===== src/rtl/clk_divider_multi.sv =====
// clk_divider_multi: bank of runtime-programmable 50 % duty clock dividers with tick strobes
module clk_divider_multi #(
    parameter int N_CH         = 2,
    parameter int DIV_W        = 24,
    parameter int DEFAULT_HALF = 500_000,
    localparam int CH_W        = (N_CH > 1) ? $clog2(N_CH) : 1
) (
    input  logic              clk100MHz,
    input  logic              rst_n,
    input  logic              en,
    input  logic              sync,
    input  logic              wr_en,
    input  logic [CH_W-1:0]   wr_ch,
    input  logic [DIV_W-1:0]  wr_half,
    output logic [N_CH-1:0]   clk_div,
    output logic [N_CH-1:0]   tick,
    output logic [N_CH-1:0]   wr_ack
);

    for (genvar g = 0; g < N_CH; g++) begin : g_ch
        logic [DIV_W-1:0] count, half, pend_half;
        logic [DIV_W-1:0] count_d, half_d, pend_half_d;
        logic             pending, pending_d;
        logic             div_q, tick_q, ack_q;
        logic             div_d, tick_d, ack_d;
        logic             apply, wr_hit;

        // a matching index can only name an existing channel, so out-of-range writes fall through
        assign wr_hit = wr_en && (wr_ch == CH_W'(g));

        // next state: sync beats stop beats freeze beats counting; a new half is only taken where count is 0
        always_comb begin
            count_d     = count;
            half_d      = half;
            pend_half_d = pend_half;
            pending_d   = pending;
            div_d       = div_q;
            tick_d      = 1'b0;
            ack_d       = 1'b0;
            apply       = 1'b0;
            if (sync || half == '0) begin
                count_d = '0;
                div_d   = 1'b0;
                apply   = pending;
            end else if (en) begin
                if (count == half - DIV_W'(1)) begin
                    count_d = '0;
                    div_d   = ~div_q;
                    tick_d  = 1'b1;
                    apply   = pending;
                end else begin
                    count_d = count + DIV_W'(1);
                end
            end
            if (apply) begin
                half_d    = pend_half;
                pending_d = 1'b0;
                ack_d     = 1'b1;
            end
            if (wr_hit) begin
                pend_half_d = wr_half;
                pending_d   = 1'b1;
            end
        end

        // channel state register with synchronous active-low reset
        always_ff @(posedge clk100MHz) begin
            if (!rst_n) begin
                count     <= '0;
                half      <= DIV_W'(DEFAULT_HALF);
                pend_half <= '0;
                pending   <= 1'b0;
                div_q     <= 1'b0;
                tick_q    <= 1'b0;
                ack_q     <= 1'b0;
            end else begin
                count     <= count_d;
                half      <= half_d;
                pend_half <= pend_half_d;
                pending   <= pending_d;
                div_q     <= div_d;
                tick_q    <= tick_d;
                ack_q     <= ack_d;
            end
        end

        assign clk_div[g] = div_q;
        assign tick[g]    = tick_q;
        assign wr_ack[g]  = ack_q;
    end

endmodule

===== config.mk =====
export PLATFORM = ihp-sg13g2
export DESIGN_NAME = clk_divider_multi
export DESIGN_NICKNAME = d
export VERILOG_FILES = /design/src/rtl/clk_divider_multi.sv
export SDC_FILE = /design/constraint.sdc
export NUM_CORES = 1
export LEC_CHECK = 0
export BUFFER_PORTS_ARGS = -buffer_cell sg13g2_buf_2
export CAP_MARGIN = 5
export CORE_MARGIN = 25
export CORE_UTILIZATION = 50
export DETAILED_ROUTE_END_ITERATION = 10
export PLACE_DENSITY = 0.76
export RECOVER_POWER = 25
export SETUP_SLACK_MARGIN = 0.4
export SYNTH_ARGS = -nofsm -noshare
export SYNTH_HDL_FRONTEND = slang
export SYNTH_SLANG_ARGS = --single-unit

===== constraint.sdc =====
create_clock -name clk100MHz -period 1.8 [get_ports clk100MHz]
set_input_delay 0.09 -clock clk100MHz [delete_from_list [all_inputs] [get_ports clk100MHz]]
set_output_delay 0.09 -clock clk100MHz [all_outputs]
set_load 0.02 [all_outputs]

Word-level counts from Yosys, hierarchy flattened
Index checks and enable logic that the tools add are counted.
Widths: inputs -> output; s select.
{"block": "word_totals", "word_cells": 55, "out_inout_bits": 6, "reg_bits": 152, "in_bits": 30}
{"block": "op_classes", "mux": 16, "n_addsub": 4, "eq_ne": 2, "n_bitwise": 5, "reduce_logical": 14}
{"cell": "$add 24x1->24 const B", "n": 2}
{"cell": "$eq 24x24->1", "n": 2}
{"cell": "$logic_not 24->1", "n": 2}
{"cell": "$mux 24", "n": 2}
{"cell": "$sub 24x1->24 const B", "n": 2}
{"cell": "$mux 1", "n": 14}
{"cell": "$reduce_or 3->1", "n": 2}
{"cell": "$not 1->1", "n": 5}
{"cell": "$reduce_and 2->1", "n": 2}
{"cell": "$reduce_bool 2->1", "n": 2}
{"cell": "$reduce_or 2->1", "n": 2}
{"cell": "$logic_and 1x1->1", "n": 2}
{"cell": "$logic_or 1x1->1", "n": 2}

Logic depth before layout (Yosys ltp)
Gate-level depths: netlist (run 1).
{"block": "logic_depth", "depth_word": 7, "depth_mapped": 13, "depth_no_buf": 8}

Worst setup path before layout (run 1)
OpenSTA, ideal clock, no wires.
{"block": "synth_path", "path_type": "reg2reg", "startpoint": "reg g_ch[1].half[3]", "endpoint": "reg g_ch[1].half[13]", "stages_incl_launch_ff": 14, "path_slack_ns": -0.041, "synth_period_minus_slack_ns": 1.841, "t_arrival_ns": 1.719, "n_path_buf": 5, "cell_sequence": "dfrbpq_1 > buf_8 > nor4_2 > nand4_1 > buf_4 > nor4_2 > mux2_1 > nand4_1 > or4_1 > buf_4 > a21oi_2 > buf_8 > buf_16 > mux2_1"}
{"block": "synth_between", "elab_chain_len": 5, "elab_cells_between_ends": 7, "cone_classes": "1 x add/sub; 1 x eq/ne; 3 x mux; 2 x reduce/logical"}
{"item": "from (decl)", "line_no": "21", "source": "logic [DIV_W-1:0] count, half, pend_half;"}
{"item": "from (signal assigned)", "line_no": "70", "source": "half <= DIV_W'(DEFAULT_HALF);"}
{"item": "from (signal assigned)", "line_no": "78", "source": "half <= half_d;"}
{"item": "$sub 24x1->24", "line_no": "46", "source": "if (count == half - DIV_W'(1)) begin"}
{"item": "$eq 24x24->1", "line_no": "46"}
{"item": "$mux 1", "line_no": "46"}
{"item": "$mux 1", "line_no": "45", "source": "end else if (en) begin"}
{"item": "$mux 1 *", "line_no": "41", "source": "if (sync || half == '0) begin"}
Every way passes the cells marked *; elsewhere a longest branch is shown, timed or not.
A chain may end at the register's enable or synchronous reset.

Worst setup path in the final report (run 1)
{"block": "layout_path", "startpoint": "reg g_ch[1].half[4]", "endpoint": "reg g_ch[1].half[0]"}
Same word-level chain as after synthesis.

==> summary.md, run 1 <==
| Metric | Value |
|---|---|
| Dominant cell type by area after synthesis | dfrbpq_1 |
| Total global routing overflow | 0 |
| Worst EP required | between 2 and 2.5 ns |
| Initial Util | 51.12% |
| Post-synthesis average cell area | 15.58 µm² |
| Vias in the first global route | between 8000 and 9000 |
| Final min period | 1.892 ns |
| Avg WL per Cell | 23.38 µm |
| Placer congestion estimate | 0.4835 |
| Cell with the most instances after synthesis | dfrbpq_1 |
| Max FO, Critical Path | 7 |
| CP startpoint kind | flop |
| Yosys top cell area share | a little over two fifths |
| Placement Setup Slack | -0.04903 ns |
| DR pass1 iterations | 4 |
| DR vias | 8201 |
| Largest family of logic cells by synthesized area | simple AND/OR/NAND/NOR gates |
| Residual DRC count | 0 |
| Max layer used | Metal4 |
| CP Class | flop to flop |
| Max-fanout violation count | 1 |
| Final worst slack | -0.09247 ns |
| Via density | 5.763 |
| Nets | 1447 |
| Gate Count Post-Synth | about 1100 |
| Endpoints failing setup | 83 |
| Final hold vios | 0 |
| Max Cap Viol | 0 |
| Core ar. | 33360 µm² |
| Largest net degree at the start of global routing | 17 |
| Flops & latches, synth | approximately 150 |
| Layout cell share with drive strength beyond 1 | ~15% |
| DR iter-0 viols | 449 |
| Final period util | 105.1% |
| Syn. warnings | 1 |
| Failing checks | fanout limit, setup timing |
| Initial antenna violation count | 0 |
| XOR/XNOR Fraction of Synth Area | 7.918% |
| N_taps | 0 |
| IO Pins | 36 |
| Post-DP HPWL | 24140 µm |
| Max Clock Freq | 0.5284 GHz |
| Worst-path clk slew | around 0.03 ns |
| Sink Count | roughly 150 |
| Post-Syn Area | 17050 µm² |
| Crit end category | flop |
| Hold Path Class | input port to flop |
| CTS tree | built |
| Worst VDD drop | 5480 µV |
| Chip width | 234.7 µm |
| Simple-gate share of the synthesized area | ~30% |
| Fin util | about 65% |
| Die area | 55070 µm² |
| Top post-synthesis cells by area | dfrbpq_1 44%, mux2_1 5.0%, nand3_1 5.0% |
| CP Data Arrival Time | 2.14 ns |
| Die H | 234.7 µm |
| Fill count | 1569 |
| Synth top cells by count | 152 x dfrbpq_1, 115 x nand2_1, 94 x nand3_1, 83 x buf_1, 79 x nor2_1 |
| Clock latency on the worst-skew pair | 0.37 ns |
| Antenna-violating nets left | 0 |
| RSZ-0062 raised after global routing | true |
| Post-synthesis sequential area ratio | between 40 and 50% |
| Compound-Gate Fraction of Synth Area | 6.064% |
| Worst-margin pin slew | ~0.28 ns |
| Routed wl Metal4 | 1279 µm |
| Pwr Total | 9.032 mW |
| Rel. slew slack | 89.00% |
| Port buffer count | 35 |
| Routed wl Metal3 | 13470 µm |
| GRT Util Overall | 8.052% |
| Fin Hold WS | between 0.05 and 0.06 ns |
| Slew Limit Fails | 0 |
| First-pass GRT wire length | 52860 µm |
| Synth cell types | 35 |
| Ys flop type | dfrbpq_1 |
| Clk_skew | 0.006115 ns |
| Multiplexer area fraction after synthesis | under 10% |
| Final wirelength | 33260 µm |
| CTS root buf | buf_8 |
| Status | finished, violations left |
| H-tree levels | 5 |
| CTS buffer count | 49 |
| Wire length on Metal2 | 18520 µm |
| Pwr Density | 414.8 nW/µm² |
| Area grow syn2layout | 27.72% |
| Antenna Cells | 0 |
| Longest Clk Path Bufs | 3 |
| Placement Rows | 48 |
| P_leak | just under 900 nW |
final timing paths:
| path | from | to | slack, ns | cells after the start |
|---|---|---|---|---|
| hold / removal | sync | g_ch[1].tick_q | 0.06 | 4 |
| setup reg to reg | g_ch[1].half[4] | g_ch[1].half[0] | -0.09 | 12 |
| hold reg to reg | g_ch[1].pend_half[21] | g_ch[1].pend_half[21] | 0.29 | 2 |
| setup / recovery | g_ch[1].half[4] | g_ch[1].half[0] | -0.09 | 12 |
through the flow:
step	instance area, µm²	std cells	setup TNS, ns
CTS	21320	1410	-0.7739
global route	21780	1423	-13.00
floorplan	18490	1245	0
finish	21780	1423	-4.373
detailed placement	18790	1315	-1.166
global placement	18790	1315	-0.03152
sequential cells by signal (all words and copies together) (netlist names):
signal / cells
g_ch.ack_q: 2
g_ch.count: 48
g_ch.div_q: 2
g_ch.half: 48
g_ch.pend_half: 48
g_ch.pending: 2
g_ch.tick_q: 2
per-layer routing:
metal   global-route usage (%)  vias to the layer above
Metal5                       0                        -
Metal4                  0.1510                        0
Metal3                   11.77                      195
Metal2                   21.34                     3694
Metal1                       -                     4312
power by group:
group,internal (mW),total [mW],switching [mW]
clock,2.65,3.84,1.19
sequential,4.64,4.68,0.0348
combinational,0.225,0.514,0.289
repair_timing:
| item | 4_1_cts | 5_1_grt |
|---|---|---|
| hold buffers | 27 | 0 |
| resized for setup | 59 | 45 |
| endpoints found under the setup margin | 104 | 104 |
| setup buffers | 11 | 13 |
| pin swaps | 36 | 26 |
| hold endpoints to repair | 50 | 0 |
cell families after synthesis:
family	after synthesis
flip-flops	152
other	1
AO/OA/AOI/OAI	101
XOR/XNOR	93
multiplexers	47
AND/OR/NAND/NOR	560
buffers and inverters	140
layout by cell type, fill, tap and decap left out, types with 28 or more instances in the layout:
master | Yosys | final
a21oi_1 | 59 | 58
and2_1 | 50 | 48
buf_1 | 83 | 139
buf_16 | 2 | 29
buf_2 | 25 | 44
buf_8 | 4 | 52
dfrbpq_1 | 152 | 145
mux2_1 | 47 | 47
nand2_1 | 115 | 113
nand2b_1 | 29 | 28
nand3_1 | 94 | 94
nor2_2 | 0 | 52
nor2b_1 | 33 | 33
nor3_1 | 41 | 38
tiehi | 1 | 152
xnor2_1 | 43 | 43
xor2_1 | 50 | 50
layout make-up:
class                      instances  area [µm²]  area share, %
multi-input combinational        801        8640          39.68
sequential                       152        7459          34.25
timing repair buffer             246        2945          13.52
clock buffer                      49        1504          6.907
tie                              152        1103          5.066
inverter                          15       81.65         0.3749
clock inverter                     8       43.55         0.2000
critical path: stages (launching register included):
cell      delay (ns)
dfrbpq_2        0.19
nor4_2          0.16
nand4_1         0.16
buf_4           0.13
buf_1           0.08
xnor2_1         0.09
nor3_1          0.11
nand4_1         0.14
or4_1           0.24
a21oi_2         0.10
buf_8           0.12
buf_16          0.08
mux2_1          0.16
No activity file was read; power rests on OpenSTA's default activity.
==> run 2: changes to the inputs <==
ABC_AREA = 1   (was default)
PLACE_DENSITY = 0.77   (was 0.76)
SKIP_CTS_REPAIR_TIMING = 1   (was default)
==> run 2 against run 1 <==
Compared with the run above:
- the run still ends with fanout limit, setup timing unresolved
- utilization is 6.3 points higher
- sequential power up 1%
- wire length decreased by 6.7%
- flip-flop and latch count unchanged
- count of clock-buffer cells in the layout stayed put
- critical endpoint is now g_ch[1].half[20]
==> summary.md, run 2 <==
| Metric | Value |
|---|---|
| Worst Hold Depth | 3 (-1) |
| P_leak | 682.8 nW (-23%) |
| Final min period | 2.849 ns (+0.9565 ns) |
| Fin Hold WS | 0.02064 ns (-0.03702 ns) |
| Die H | 225.0 µm (-4.1%) |
| Vias in the first global route | 7876 (-5.6%) |
| Final wirelength | 31030 µm (-6.7%) |
| Rel. slew slack | 89.17% (+0.17 points) |
| Nets | 1577 (+9.0%) |
| Worst-path clk slew | 0.03 ns (about the same) |
| CP Class | flop to flop |
| Largest net degree at the start of global routing | 17 (unchanged) |
| First-pass GRT wire length | 45960 µm (-13%) |
| Residual DRC count | 0 (unchanged) |
| Hold Path Origin | wr_ch |
| CTS tree | built |
| CTS buffer count | 49 (unchanged) |
| Longest Clk Path Bufs | 3 (unchanged) |
| IO Pins | 36 (unchanged) |
| Biggest regs | g_ch.count x48, g_ch.half x48, g_ch.pend_half x48 |
| R2r startpoint | g_ch[1].half[0] |
| Max Cap Viol | 0 (unchanged) |
| Endpoints failing setup | 104 (+25%) |
| Placement Setup Slack | -0.9238 ns (-0.8747 ns) |
| Flops & latches, synth | 152 (unchanged) |
| Reg-to-reg setup timing slack | -1.05 ns (-0.96 ns) |
| Clock latency on the worst-skew pair | 0.37 ns (about the same) |
| Commonest cells after routing, fill and taps aside | 208 x buf_1, 196 x nand2_1, 162 x inv_1 |
| Failing checks | fanout limit, setup timing |
| Syn. warnings | 1 (unchanged) |
| Total global routing overflow | 0 (unchanged) |
| RSZ-0062 raised after global routing | true |
| DR pass1 iterations | 4 (unchanged) |
| Max Clock Freq | 0.3510 GHz (-34%) |
| Final worst slack | -1.049 ns (-0.9565 ns) |
| Post-DP HPWL | 21460 µm (-11%) |
| Max-fanout violation count | 1 (unchanged) |
| Dominant cell type by area after synthesis | dfrbpq_1 |
| Most common cell after layout, fill and taps aside | buf_1 |
| Yosys top cell area share | 48.62% (+4.9 points) |
| Antenna Cells | 0 (unchanged) |
| Antenna-violating nets left | 0 (unchanged) |
| Worst VDD drop | 6049 µV (+10%) |
| GRT Util Overall | 7.469% (-0.58 points) |
| Min-Delay Endpoint | g_ch[0].pend_half[15] |
| Status | finished, violations left |
| Initial Util | 51.67% (+0.56 points) |
| Core ar. | 29640 µm² (-11%) |
| Synth cell types | 25 (-29%) |
| Crit end category | flop |
| Worst EP required | 2.04 ns (about the same) |
| DR vias | 8106 (-1.2%) |
| Hold Path Class | input port to flop |
| Cells after DPL | 1447 (+10%) |
| Worst flop-to-flop path endpoint | g_ch[1].half[20] |
| Die area | 50630 µm² (-8.1%) |
| Gate Count Post-Synth | 1091 (-0.27%) |
| CP Data Arrival Time | 3.09 ns (+0.95 ns) |
| Post-synthesis sequential area ratio | 48.62% (+4.9 points) |
| CTS root buf | buf_8 |
| Via density | 5.220 (-9.4%) |
| Chip width | 225.0 µm (-4.1%) |
| Final hold vios | 0 (unchanged) |
| DR iter-0 viols | 394 (-12%) |
| Pwr Density | 432.9 nW/µm² (+4.4%) |
| Final cell count without fillers | 1553 (+9.1%) |
| Final period util | 158.3% (+53 points) |
| Placer congestion estimate | 0.5262 (+8.8%) |
| Layout cell share with drive strength beyond 1 | 16.23% (+1.1 points) |
| Avg WL per Cell | 19.98 µm (-15%) |
| CP startpoint kind | flop |
| Ys flop type | dfrbpq_1 |
| R2R depth | 24 (+12) |
| Slew Limit Fails | 0 (unchanged) |
| Initial antenna violation count | 0 (unchanged) |
| Cell with the most instances after synthesis | nand2_1 |
| Synth top cells by count | 224 x nand2_1, 156 x inv_1, 152 x dfrbpq_1, 121 x nand3_1, 77 x nor2_1 |
| Max FO, Critical Path | 6 (-1) |
| Worst-margin pin slew | 0.2715 ns (-0.004291 ns) |
| Top post-synthesis cells by area | dfrbpq_1 49%, nand2_1 11%, nand3_1 7.2% |
| Post-Syn Area | 15320 µm² (-10%) |
| Port buffer count | 35 (unchanged) |
| Clk_skew | 0.005551 ns (-0.0005635 ns) |
| Placement Rows | 45 (-6.3%) |
| H-tree levels | 5 (unchanged) |
| Sink Count | 152 (unchanged) |
| Post-synthesis average cell area | 14.04 µm² (-9.9%) |
| N_taps | 0 (unchanged) |
| Area grow syn2layout | 38.44% |
-- run 2: final cells by class --
type / count / area [µm²]
inverters: 156 / 863.7
flip-flops and latches: 152 / 7450
multi-input cells: 723 / 7034
tie cells: 152 / 1103
repair buffers: 313 / 3204
clock inverters: 8 / 43.55
clock buffers: 49 / 1504
fillers: 1318 / 8435
-- run 2: power breakdown --
group	total, mW	internal (mW)	switching (mW)
registers	4.73	4.69	0.0410
logic	0.619	0.274	0.345
clock network	3.83	2.65	1.19
total	9.18	7.61	1.57
-- run 2: worst max-delay path, cell delays in order (launching register included) --
cell and delay (ns):
dfrbpq_2 0.18, nor2_2 0.06, nand4_1 0.09, buf_2 0.10
nor3_2 0.14, nand4_1 0.18, nor3_2 0.14, nand3_1 0.17
nor2_2 0.11, nand3_1 0.14, nor2_2 0.12, nand4_1 0.13
buf_4 0.12, nand2_1 0.05, nand2_1 0.05, nand2_1 0.04
nand2_1 0.05, nor3_1 0.14, nand3_1 0.17, nand2_2 0.10
nand2_2 0.10, buf_8 0.12, buf_16 0.08, nand2_2 0.04
nor2b_2 0.11
-- run 2: metrics by stage --
stage / util, % / area, µm² / setup TNS, ns / power (mW)
after floorplan: - / 16500 / -66.09 / 5.091
after global placement: 61.00 / 18080 / -71.52 / 5.243
after detailed placement: 61.00 / 18080 / -82.15 / 5.259
after CTS: 66.23 / 19630 / -88.14 / 9.082
after global routing: 71.54 / 21200 / -119.49 / 9.437
final: 71.54 / 21200 / -94.61 / 9.179
-- run 2: worst max-delay path by stage --
stage | end | startpoint | slack [ns] | depth (start not counted)
floorplan | g_ch[1].half[7] | g_ch[1].half[1] | -0.75 | 25
global placement | g_ch[0].count[16] | g_ch[0].half[0] | -0.86 | 20
detailed placement | g_ch[0].count[18] | g_ch[0].half[0] | -0.92 | 20
CTS | g_ch[0].count[18] | g_ch[0].half[0] | -0.96 | 20
global route | g_ch[1].half[20] | g_ch[1].half[3] | -1.29 | 24
finish | g_ch[1].half[20] | g_ch[1].half[0] | -1.05 | 24
-- run 2: metal layers --
layer | routed length, µm | up-vias | global-route usage [%]
Metal3 | 12410 | 196 | 11.63
Metal2 | 17460 | 3542 | 19.03
Metal5 | 12 | - | 0
Metal1 | - | 4364 | -
Metal4 | 1154 | 4 | 0
-- run 2: kinds of logic after synthesis --
group,synth area share [%]
and+or+nand+nor,30.22
buffers and inverters,9.063
DFF,48.62
AOI/OAI and AO/OA,6.930
xor gates and xnor gates,5.118
other,0.04739
==> run 3: changes to the inputs <==
CORE_UTILIZATION = 25   (was 50)
PLACE_DENSITY = 0.46   (was 0.77)
==> run 3 against run 2 <==
Compared with the run above:
- sequential power barely moved
- die area is 75% higher
- via count down 4.8%
- first-iteration DRC count fell by 40%
- the flow still finishes with violations (fanout limit, setup timing)
==> summary.md, run 3 (same netlist as run 2, synthesis figures left out) <==
| Metric | Value |
|---|---|
| Initial antenna violation count | 0 (unchanged) |
| Sink Count | 152 (unchanged) |
| Crit end category | flop |
| P_sw | 1.577 mW (+0.37%) |
| Final period util | 145.8% (-12 points) |
| Hold Path Origin | wr_ch |
| Post-DP HPWL | 24670 µm (+15%) |
| Initial Util | 25.26% (-26 points) |
| CP Class | flop to flop |
| Final min period | 2.624 ns (-0.2249 ns) |
| Worst-margin pin slew | 0.3349 ns (+0.06340 ns) |
| Antenna Cells | 0 (unchanged) |
| Endpoints failing setup | 104 (unchanged) |
| Placement Setup Slack | -0.8994 ns (+0.02431 ns) |
| Worst VDD drop | 5895 µV (-2.5%) |
| R2r startpoint | g_ch[0].half[0] |
| Metal2 Resource Use GR | 10.27% (-8.8 points) |
| Routing usage on Metal3 | 8.370% (-3.3 points) |
| Placement Rows | 65 (+44%) |
| Final worst slack | -0.8241 ns (+0.2249 ns) |
| First-pass GRT wire length | 48820 µm (+6.2%) |
| GR Util Metal4 | 0.02892% (+0.029 points) |
| Crit path max-delay family | simple AND/OR/NAND/NOR gates |
| Clock share of power | 42.0% (+0.3 points) |
| Crit-path slowest cell | dfrbpq_2 |
| P_leak | 2552 nW (+270%) |
| Worst EP required | 2.05 ns (about the same) |
| RSZ-0062 raised after global routing | true |
| Die H | 297.5 µm (+32%) |
| Avg WL per Cell | 19.78 µm (-0.99%) |
| CP Data Arrival Time | 2.87 ns (-0.22 ns) |
| Final hold vios | 0 (unchanged) |
| Pwr Total | 9.185 mW (about the same) |
| Area grow syn2layout | 38.59% |
| CTS root buf | buf_8 |
| Residual DRC count | 0 (unchanged) |
| Core ar. | 60620 µm² (+100%) |
| Antenna-violating nets left | 0 (unchanged) |
| DR pass1 iterations | 4 (unchanged) |
| Hold Path Class | input port to flop |
| H-tree levels | 5 (unchanged) |
| Via density | 4.882 (-6.5%) |
| Chip width | 297.5 µm (+32%) |
| Worst setup path startpoint | g_ch[0].half[0] |
| Worst-path clk slew | 0.03 ns (about the same) |
| Vias in the first global route | 8014 (+1.8%) |
| Slew Limit Fails | 0 (unchanged) |
| Status | finished, violations left |
| Worst setup path endpoint | g_ch[0].half[12] |
| N_taps | 0 (unchanged) |
| Max FO, Critical Path | 7 (+1) |
| Reg-to-reg setup timing slack | -0.82 ns (+0.22 ns) |
| Cells after DPL | 1481 (+2.3%) |
| Die area | 88510 µm² (+75%) |
| WP depth | 26 (+8.3%) |
| Final wirelength | 31260 µm (+0.73%) |
| Final cell count without fillers | 1580 (+1.7%) |
| Layout cell share with drive strength beyond 1 | 14.62% (-1.6 points) |
| Total global routing overflow | 0 (unchanged) |
| Switching Share | 17.17% (+0.052 points) |
| Largest net degree at the start of global routing | 17 (unchanged) |
| Seq pwr share | 51.4% (about the same) |
| CP bufs+invs | 6 (+2) |
| Int Pwr | 7.605 mW (about the same) |
| GRT Util Overall | 4.628% (-2.8 points) |
| Clk_skew | 0.004616 ns (-0.0009350 ns) |
| CP startpoint kind | flop |
| DR vias | 7714 (-4.8%) |
| Max Cap Viol | 0 (unchanged) |
| Most common cell after layout, fill and taps aside | buf_1 |
| Max Clock Freq | 0.3811 GHz (+8.6%) |
| Biggest regs | g_ch.count x48, g_ch.half x48, g_ch.pend_half x48 |
| Failing checks | fanout limit, setup timing |
| IO Pins | 36 (unchanged) |
| Clock latency on the worst-skew pair | 0.37 ns (about the same) |
| Longest Clk Path Bufs | 3 (unchanged) |
| Slowest stage delay, CP | 0.18 ns (about the same) |
| Placer congestion estimate | 0.4802 (-8.7%) |
| CTS tree | built |
| Proportion of power drawn by combinational gates | 6.6% (about the same) |
| R2R depth | 26 (+8.3%) |
| CTS buffer count | 49 (unchanged) |
| Worst flop-to-flop path endpoint | g_ch[0].half[12] |
| Commonest cells after routing, fill and taps aside | 229 x buf_1, 201 x nand2_1, 162 x inv_1 |
| Port buffer count | 35 (unchanged) |
| Max-fanout violation count | 1 (unchanged) |
| Nets | 1604 (+1.7%) |
| Rel. slew slack | 86.64% (-2.5 points) |
| DR iter-0 viols | 237 (-40%) |
| GRT busiest layer | Metal2 |
| Pwr Density | 432.7 nW/µm² (about the same) |
[run 3: cell types whose count changed in the layout (fill, tap and decap cells not counted), sizes merged]
cell and change:
dlygate4sd3 -1, buf +28
[run 3: area by class of cell]
| class | count | area [µm²] |
|---|---|---|
| clock buffers | 49 | 1504 |
| clock inverters | 8 | 43.55 |
| fillers | 4046 | 39390 |
| inverters | 156 | 863.7 |
| multi-input cells | 723 | 6891 |
| flip-flops and latches | 152 | 7450 |
| tie cells | 152 | 1103 |
| repair buffers | 340 | 3369 |
[run 3: tightest hold or removal path: cells and delay by family]
kind                   cells  cell delay [ns]
buffers and inverters      1             0.06
AND/OR/NAND/NOR            1             0.12
AO/OA/AOI/OAI              1             0.09
[run 3: how the worst min path moves through the flow]
stage / end / slack [ns] / depth (start not counted)
CTS: g_ch[0].pend_half[17] / -0.1 / 3
detailed placement: g_ch[1].div_q / 0.28 / 1
floorplan: g_ch[0].pend_half[13] / 0.20 / 2
finish: g_ch[0].pend_half[18] / 0.06 / 3
global placement: g_ch[1].div_q / 0.28 / 1
global route: g_ch[0].pend_half[18] / 0.04 / 3
[run 3: layer usage]
layer,vias up,wire length [µm]
Metal1,4426,-
Metal2,3235,16280
Metal3,50,14680
Metal4,3,278
Metal5,-,26
[run 3: stage by stage]
stage | cell area, µm² | hold slack, ns | setup TNS (ns) | util [%]
floorplan | 16500 | 0.2017 | -66.09 | -
global placement | 18460 | 0.2786 | -81.21 | 30.45
detailed placement | 18460 | 0.2832 | -82.82 | 30.45
CTS | 20010 | -0.09682 | -85.52 | 33.01
global route | 21220 | 0.03934 | -107.53 | 35.01
finish | 21220 | 0.05790 | -75.89 | 35.01
[run 3: power by group through the flow]
stage | sequential [mW] | combinational [mW] | clock [mW]
after floorplan | 4.75 | 0.341 | 0
after global placement | 4.76 | 0.538 | 0
after detailed placement | 4.76 | 0.539 | 0
after CTS | 4.73 | 0.542 | 3.93
after global routing | 4.73 | 0.687 | 4.08
final | 4.73 | 0.606 | 3.85
